<file path="src/rtl/alu_arb_pkg.sv">
// Shared constants for the ALU arbiter: FSM state encodings, ALU op codes,
// default timeout and the grant-index width helper.
package alu_arb_pkg;

  localparam logic [1:0] ST_IDLE  = 2'd0;
  localparam logic [1:0] ST_ISSUE = 2'd1;
  localparam logic [1:0] ST_WAIT  = 2'd2;
  localparam logic [1:0] ST_RESP  = 2'd3;

  localparam logic [4:0] OP_AND  = 5'b00000;
  localparam logic [4:0] OP_OR   = 5'b00001;
  localparam logic [4:0] OP_XOR  = 5'b00010;
  localparam logic [4:0] OP_SLL  = 5'b00011;
  localparam logic [4:0] OP_SRL  = 5'b00100;
  localparam logic [4:0] OP_SRA  = 5'b00101;
  localparam logic [4:0] OP_ADD  = 5'b00110;
  localparam logic [4:0] OP_SUB  = 5'b00111;
  localparam logic [4:0] OP_FMUL = 5'b01000;

  localparam int unsigned DEFAULT_TIMEOUT = 1024;

  // Grant index width; never narrower than one bit.
  function automatic int unsigned idx_width(int unsigned n);
    return (n > 2) ? $clog2(n) : 1;
  endfunction

endpackage

</file>
<file path="src/rtl/alu_arbiter_rr_pick.sv">
// Combinational round-robin pick: first asserted request at or after ptr,
// wrapping modulo NUM_REQ.
module rr_pick
  import alu_arb_pkg::*;
#(
  parameter int unsigned NUM_REQ = 2,
  parameter int unsigned GW      = idx_width(NUM_REQ)
) (
  input  logic [NUM_REQ-1:0] req,
  input  logic [GW-1:0]      ptr,
  output logic [NUM_REQ-1:0] grant,
  output logic [GW-1:0]      idx,
  output logic               any
);

  // Offsets are scanned in priority order; the modulo keeps the search inside
  // 0..NUM_REQ-1 for non-power-of-two requester counts.
  always_comb begin
    grant = '0;
    idx   = '0;
    any   = 1'b0;
    for (int unsigned k = 0; k < NUM_REQ; k++) begin
      for (int unsigned j = 0; j < NUM_REQ; j++) begin
        if (!any && req[j] && (j == ((32'(ptr) + k) % NUM_REQ))) begin
          grant[j] = 1'b1;
          idx      = GW'(j);
          any      = 1'b1;
        end
      end
    end
  end

endmodule

</file>
<file path="src/rtl/alu_arbiter.sv">
// Round-robin arbiter/sequencer sharing one ALU between NUM_REQ requesters:
// accept, issue, wait for valid_alu (with timeout), respond.
module alu_arbiter
  import alu_arb_pkg::*;
#(
  parameter int unsigned NUM_REQ = 2,
  parameter int unsigned WIDTH   = 32,
  parameter int unsigned TIMEOUT = DEFAULT_TIMEOUT
) (
  input  logic                     clk,
  input  logic                     rst,
  input  logic [NUM_REQ-1:0]       req_valid,
  output logic [NUM_REQ-1:0]       req_ready,
  input  logic [5*NUM_REQ-1:0]     req_op,
  input  logic [WIDTH*NUM_REQ-1:0] req_a,
  input  logic [WIDTH*NUM_REQ-1:0] req_b,
  input  logic [NUM_REQ-1:0]       req_rs1_signed,
  input  logic [NUM_REQ-1:0]       req_rs2_signed,
  input  logic [NUM_REQ-1:0]       req_fp,
  output logic [NUM_REQ-1:0]       resp_valid,
  output logic [WIDTH-1:0]         resp_result,
  output logic                     resp_error,
  output logic                     resp_timeout,
  output logic                     start_alu,
  output logic [WIDTH-1:0]         A,
  output logic [WIDTH-1:0]         B,
  output logic [4:0]               op,
  output logic                     rs1_signed,
  output logic                     rs2_signed,
  output logic                     operation_ieee754_or_integer,
  input  logic                     busy_alu,
  input  logic                     valid_alu,
  input  logic                     error_alu,
  input  logic [WIDTH-1:0]         result
);

  localparam int unsigned GW = idx_width(NUM_REQ);
  localparam int unsigned CW = $clog2(TIMEOUT) + 1;
  localparam logic [CW-1:0] CNT_LAST = CW'(TIMEOUT - 1);

  logic [1:0]         state;
  logic [GW-1:0]      rr_ptr;
  logic [GW-1:0]      grant;
  logic [CW-1:0]      cnt;

  logic [NUM_REQ-1:0] pick_onehot;
  logic [GW-1:0]      pick_idx;
  logic               pick_any;

  logic [4:0]         sel_op;
  logic [WIDTH-1:0]   sel_a;
  logic [WIDTH-1:0]   sel_b;
  logic               sel_s1;
  logic               sel_s2;
  logic               sel_fp;

  // ALU busy is status only; sequencing relies solely on valid_alu.
  logic               unused_busy;
  assign unused_busy = busy_alu;

  rr_pick #(
    .NUM_REQ(NUM_REQ),
    .GW     (GW)
  ) u_pick (
    .req  (req_valid),
    .ptr  (rr_ptr),
    .grant(pick_onehot),
    .idx  (pick_idx),
    .any  (pick_any)
  );

  always_comb begin
    sel_op = '0;
    sel_a  = '0;
    sel_b  = '0;
    sel_s1 = 1'b0;
    sel_s2 = 1'b0;
    sel_fp = 1'b0;
    for (int unsigned i = 0; i < NUM_REQ; i++) begin
      if (pick_idx == GW'(i)) begin
        sel_op = req_op[5*i +: 5];
        sel_a  = req_a[WIDTH*i +: WIDTH];
        sel_b  = req_b[WIDTH*i +: WIDTH];
        sel_s1 = req_rs1_signed[i];
        sel_s2 = req_rs2_signed[i];
        sel_fp = req_fp[i];
      end
    end
  end

  assign req_ready = (state == ST_IDLE) ? pick_onehot : '0;
  assign start_alu = (state == ST_ISSUE);

  always_comb begin
    resp_valid = '0;
    if (state == ST_RESP) resp_valid[grant] = 1'b1;
  end

  // Operand registers are loaded only on accept, so they stay stable from
  // ISSUE through RESP for multi-beat ALU ops.
  always_ff @(posedge clk) begin
    if (rst) begin
      state                        <= ST_IDLE;
      rr_ptr                       <= '0;
      grant                        <= '0;
      cnt                          <= '0;
      A                            <= '0;
      B                            <= '0;
      op                           <= '0;
      rs1_signed                   <= 1'b0;
      rs2_signed                   <= 1'b0;
      operation_ieee754_or_integer <= 1'b0;
      resp_result                  <= '0;
      resp_error                   <= 1'b0;
      resp_timeout                 <= 1'b0;
    end else begin
      case (state)
        ST_IDLE: begin
          if (pick_any) begin
            grant                        <= pick_idx;
            A                            <= sel_a;
            B                            <= sel_b;
            op                           <= sel_op;
            rs1_signed                   <= sel_s1;
            rs2_signed                   <= sel_s2;
            operation_ieee754_or_integer <= sel_fp;
            state                        <= ST_ISSUE;
          end
        end
        ST_ISSUE: begin
          cnt   <= '0;
          state <= ST_WAIT;
        end
        ST_WAIT: begin
          if (cnt != '1) cnt <= cnt + 1'b1;
          if (valid_alu) begin
            resp_result  <= result;
            resp_error   <= error_alu;
            resp_timeout <= 1'b0;
            state        <= ST_RESP;
          end else if (cnt == CNT_LAST) begin
            resp_result  <= '0;
            resp_error   <= 1'b1;
            resp_timeout <= 1'b1;
            state        <= ST_RESP;
          end
        end
        ST_RESP: begin
          rr_ptr <= (grant == GW'(NUM_REQ - 1)) ? '0 : grant + 1'b1;
          state  <= ST_IDLE;
        end
        default: state <= ST_IDLE;
      endcase
    end
  end

endmodule

</file>
<file path="config.mk">
export PLATFORM = ihp-sg13g2
export DESIGN_NAME = alu_arbiter
export DESIGN_NICKNAME = d
export VERILOG_FILES = /design/src/rtl/alu_arb_pkg.sv /design/src/rtl/alu_arbiter_rr_pick.sv /design/src/rtl/alu_arbiter.sv
export SDC_FILE = /design/constraint.sdc
export NUM_CORES = 1
export LEC_CHECK = 0
export ABC_AREA = 1
export BUFFER_PORTS_ARGS = -buffer_cell sg13g2_buf_2
export CORE_MARGIN = 20
export CORE_UTILIZATION = 30
export CTS_CLUSTER_DIAMETER = 120
export DETAILED_ROUTE_END_ITERATION = 8
export SETUP_SLACK_MARGIN = 0.15
export SLEW_MARGIN = 20
export SYNTH_ARGS = -nofsm -noshare
export SYNTH_HDL_FRONTEND = slang
export SYNTH_SLANG_ARGS = --single-unit
</file>
<file path="constraint.sdc">
create_clock -name clk -period 3.2 [get_ports clk]
set_input_delay 0.64 -clock clk [delete_from_list [all_inputs] [get_ports clk]]
set_output_delay 0.64 -clock clk [all_outputs]
set_load 0.01 [all_outputs]
</file>
==> results.toml, run 1 <==
[layout]
area_growth_pct = 47.70
diodes = 0
drive_gt1_frac = 0.3180
fin_nets = 1332
fin_area_sq_um = 15760
final_util = 0.4523
fillers = 2152
final_cells = 1154
final_cell_mix = "buf_2 (292), a21oi_1 (183), dfrbpq_1 (121), tiehi (121), nand2_1 (114)"
mostFrequentLayoutCell = "buf_2"

[timing]
fin_crit_sh = 0.6636
hold_viol = 0
worst_slew_pin_slew_ns = 0.4897
clock_skew_ns = 0.01247
hold_slack_ns = 0.2868
slew-limit-headroom = 0.8047
min_period_ns = 2.124
setup_slack_ns = 1.076
finalSetupViolCount = 0
fmax_mhz = 470.9
drv_fanout = 1
slew_viol_final = 0
finalSetupTns_ns = 0
rsz0062_at_grt = "false"

[global_route]
grt_max_degree = 17
grt_pass1_wl_microns = 45870
antenna_found_initial = 0
grt_usage = 0.07810
gr-total-overflow = 0
grt_pass1_vias = 6444

[cts]
insertion_delay_ns = 0.37
clk_path_buf_depth = 3
cts-root-buf = "buf_8"
htreeDepth = 5
clk_pin_slew_ns = 0.02
clock-sinks = 121
cts_tree = "built"
cts_setup_buffers = 0
cts_hold_buffers = 0
post_cts_resize_count = 0
numCtsBuffers = 49

[floorplan]
dieArea_sq_um = 52260
die_w_microns = 228.6
num_rows = 49
core_area_sq_um = 34850
taps = 0
initial_core_util = 0.3062
io_pins = 294
die_y_microns = 228.6

[worst_setup_path]
cp_max_fo = 7
end_kind = "primary output"
worstSetupStartpoint = "req_valid[1]"
r2r_cells = 9
startpoint_type = "primary input"
r2r_end = "resp_result[29]"
cp.required_ns = 2.56
r2r_slack_ns = 1.30
r2r_start = "cnt[0]"
crit_type = "primary input to primary output"
crit_arrival_ns = 1.48

[logic_synthesis]
synthesis.instances = 665
syn_area_per_cell_sq_um = 16.05
synth-seq-cells = 121
synth-seq-area-share = 0.5554
ys.warnings.count = 1
synth_cell_type_count = 26
synth_top_area_frac = 0.5554
syn-cell-area_sq_um = 10670
ys_top_cells_by_area = "dfrbpq_1 (56%), a21oi_1 (16%), nand2_1 (7.8%)"
synth_top_cell_by_area = "dfrbpq_1"

[drt]
drc_errors = 0
drt-total-wl_microns = 31040
wl_per_cell_microns = 26.90
antenna_left = 0
vias_per_cell = 5.167
dr.first_iter.drc_count = 269
first_pass_iters = 4
vias = 5963

[hold_path]
worstHoldPathType = "register to register"
holdPathStages = 2
hold_end = "cnt[10]"
min_from = "cnt[10]"

[flow_run]
drv_cap = 0

[placement]
gp_congestion = 0.6118
dp_cells = 1098
place_ws_ns = 0.9319
placed_area_sq_um = 14220
dpl.hpwl_microns = 25250
port_buffers = 292

[power_and_ir_drop]
leakagePower_nw = 1287
power_mw = 4.844
power_density_nw_per_um2 = 307.3
irDropWorstVdd_v = 0.004413

[run_status]
status = "finished with violations"
violations = "max-fanout violations"
## worst max-delay path: stages
cell	delay, ns
buf_2	0.07
o21ai_1	0.17
buf_1	0.21
buf_1	0.22
nor2_1	0.06
buf_2	0.11
## per-layer routing
metal	part of all wire	vias up	track usage	wire, microns
Metal2	0.52	2647	0.1861	16180
Metal1	-	3226	-	-
Metal4	0.014	0	0.0007598	444
Metal5	0	-	0	0
Metal3	0.46	90	0.1312	14420
## cell type report
cell class              count  area [sq um]  share of cell area
flip-flops and latches    121          5928              0.3760
inverters                  22         121.6            0.007712
repair buffers            370          3215              0.2040
multi-input cells         464          4079              0.2587
clock inverters             7         38.10            0.002417
clock buffers              49          1504             0.09542
tie cells                 121         878.2             0.05571
## worst max path at each step
stage | endpoint | slack, ns | cells past startpoint
floorplan | req_ready[1] | 1.46 | 5
detailed placement | B[15] | 0.93 | 11
finish | req_ready[1] | 1.08 | 6
global placement | B[0] | 0.97 | 9
global route | req_ready[1] | 0.93 | 6
CTS | req_ready[1] | 1.0 | 6
## sequential cells by signal (all words and copies together) (netlist names)
register                      flops
cnt                              11
grant                             1
operation_ieee754_or_integer      1
A                                32
op                                5
resp_timeout                      1
B                                32
rs1_signed                        1
rr_ptr                            1
rs2_signed                        1
state                             2
resp_error                        1
resp_result                      32
## logic make-up after synthesis
| group | share of synthesized area |
|---|---|
| AND/OR/NAND/NOR | 0.1506 |
| AO/OA/AOI/OAI | 0.2316 |
| flip-flops | 0.5554 |
| buffers and inverters | 0.06171 |
| other | 0.0006800 |
## cell usage after synthesis
| cell type | n |
|---|---|
| nor3_1 | 5 |
| inv_2 | 1 |
| buf_1 | 46 |
| inv_1 | 21 |
| nor3_2 | 1 |
| buf_4 | 2 |
| nor2b_1 | 1 |
| nor2_1 | 13 |
| dlygate4sd2_1 | 1 |
| a21oi_2 | 9 |
| buf_2 | 2 |
| a21oi_1 | 183 |
| nand2_1 | 114 |
| nand4_1 | 2 |
| and2_1 | 1 |
| and3_1 | 2 |
| buf_8 | 6 |
| nand2b_1 | 4 |
| o21ai_1 | 75 |
| nor4_1 | 1 |
| dfrbpq_1 | 121 |
| nor2_2 | 2 |
| nand2b_2 | 1 |
| nand2_2 | 12 |
| nand3_1 | 38 |
| tiehi | 1 |
## power breakdown
group	switching [mW]	total, mW	internal [mW]
clock network	0.583	2.07	1.48
registers	0.0469	2.27	2.22
logic	0.301	0.508	0.207
total	0.931	4.84	3.91
No activity file was read; power rests on OpenSTA's default activity.
==> run 2: changes to the inputs <==
==> constraint.sdc (replaced) <==
create_clock -name clk -period 2 [get_ports clk]
set_input_delay 0.4 -clock clk [delete_from_list [all_inputs] [get_ports clk]]
set_output_delay 0.4 -clock clk [all_outputs]
set_load 0.01 [all_outputs]
==> run 2 against run 1 <==
Sequential power rose by 59%. Highest routed layer unchanged. Worst setup slack got worse by 0.68 ns. Critical path depth fell by 1. Hold slack got worse by 0.073 ns. Utilization rose by 0.46 points. Die area did not move. Largest power group unchanged. Via count rose by 1.6%. Wire length rose by 0.91%. First-iteration DRC count rose by 1.9%. Sequential share of layout area fell by 0.38 points. The run still ends with max-fanout violations unresolved.
==> results.toml, run 2 (synthesis results as in run 1) <==
[timing]
finalSetupViolCount = 0
hold_viol = 0
clock_skew_ns = 0.006450
setup_slack_ns = 0.3922
fin_crit_sh = 0.8039
slew-limit-headroom = 0.9042
fmax_mhz = 622.0
min_period_ns = 1.608
rsz0062_at_grt = "false"
finalSetupTns_ns = 0
drv_fanout = 1
worst_slew_pin_slew_ns = 0.2401
hold_slack_ns = 0.2140
slew_viol_final = 0

[layout]
fin_nets = 1349
fillers = 2150
final_cells = 1171
mostFrequentLayoutCell = "buf_2"
fin_area_sq_um = 15930
final_cell_mix = "buf_2 (296), a21oi_1 (183), dfrbpq_1 (121), tiehi (121), nand2_1 (114)"
final_util = 0.4569
area_growth_pct = 49.22
diodes = 0
top_regs = "A x32, B x32, resp_result x32"
drive_gt1_frac = 0.3194

[cts]
cts-root-buf = "buf_8"
numCtsBuffers = 49
clock-sinks = 121
cts_tree = "built"
clk_pin_slew_ns = 0.02
clk_path_buf_depth = 3
htreeDepth = 5
post_cts_resize_count = 0
insertion_delay_ns = 0.36
cts_hold_buffers = 0
cts_setup_buffers = 0

[power_and_ir_drop]
leakagePower_nw = 1276
p_int_mw = 6.271
irDropWorstVdd_v = 0.005949
p_clk_frac = 0.428
p_comb_frac = 0.106
power_frac_seq = 0.466
power_mw = 7.781
power_density_nw_per_um2 = 488.6
switching_share = 0.1939
switchingPower_mw = 1.509

[worst_setup_path]
cp_max_fo = 7
worstSetupStartpoint = "state[1]"
crit_arrival_ns = 1.21
crit_type = "register to primary output"
end_kind = "primary output"
cp.required_ns = 1.60
startpoint_type = "register"
r2r_start = "cnt[1]"

[floorplan]
core_area_sq_um = 34850
die_y_microns = 228.6
io_pins = 294
die_w_microns = 228.6
num_rows = 49
initial_core_util = 0.3062
taps = 0
dieArea_sq_um = 52260

[drt]
drc_errors = 0
routedLengthmetal2_microns = 15940
antenna_left = 0
first_pass_iters = 4
dr.first_iter.drc_count = 274
wl_metal4_microns = 605
wl_metal3_microns = 14780
drt-total-wl_microns = 31320
wl_per_cell_microns = 26.75
vias = 6060
vias_per_cell = 5.175

[global_route]
gr-total-overflow = 0
grt_pass1_wl_microns = 46220
grt_usage = 0.07905
grt_pass1_vias = 6372
grt_max_degree = 17
antenna_found_initial = 0

[placement]
place_ws_ns = 0.3996
placed_area_sq_um = 14380
dpl.hpwl_microns = 25640
port_buffers = 292
gp_congestion = 0.6047
dp_cells = 1115

[run_status]
violations = "max-fanout violations"
status = "finished with violations"

[hold_path]
min_from = "rst"
worstHoldPathType = "primary input to register"

[flow_run]
drv_cap = 0
==> run 2: changes by cell type in the layout (fill, tap and decap cells not counted), sizes merged <==
cell / previous run / this run
buf: 419 / 436
==> run 2: cell type report <==
| type | instances | area [sq um] | area share |
|---|---|---|---|
| Timing Repair Buffer | 387 | 3377 | 0.2120 |
| Tie cell | 121 | 878.2 | 0.05514 |
| Inverter | 22 | 121.6 | 0.007634 |
| Multi-Input combinational cell | 464 | 4079 | 0.2561 |
| Sequential cell | 121 | 5928 | 0.3722 |
| Clock buffer | 49 | 1504 | 0.09445 |
| Clock inverter | 7 | 38.10 | 0.002393 |
==> run 2: final timing paths <==
path,endpoint,slack (ns),cells past startpoint
worst max-delay path,req_ready[0],0.39,5
worst min-delay path,grant,0.21,2
worst max register to register,resp_result[13],0.44,9
worst min register to register,cnt[10],0.29,2
==> run 2: per-layer routing <==
layer,track usage,up-vias,part of all wire
Metal1,-,3266,-
Metal2,0.1852,2722,0.51
Metal3,0.1346,72,0.47
Metal4,0.001604,0,0.019
Metal5,0,-,0
==> run 2: critical path: stages, from the launching register on <==
cell	delay (ns)
dfrbpq_1	0.22
nor2_1	0.09
o21ai_1	0.14
buf_1	0.17
nor2_1	0.10
buf_2	0.13
==> run 2: power by group through the flow <==
stage	logic (mW)	clock network, mW	registers [mW]
floorplan	0.350	0	3.68
global placement	0.827	0	3.64
detailed placement	0.829	0	3.65
CTS	0.834	3.38	3.63
global route	0.927	3.52	3.64
finish	0.827	3.33	3.62
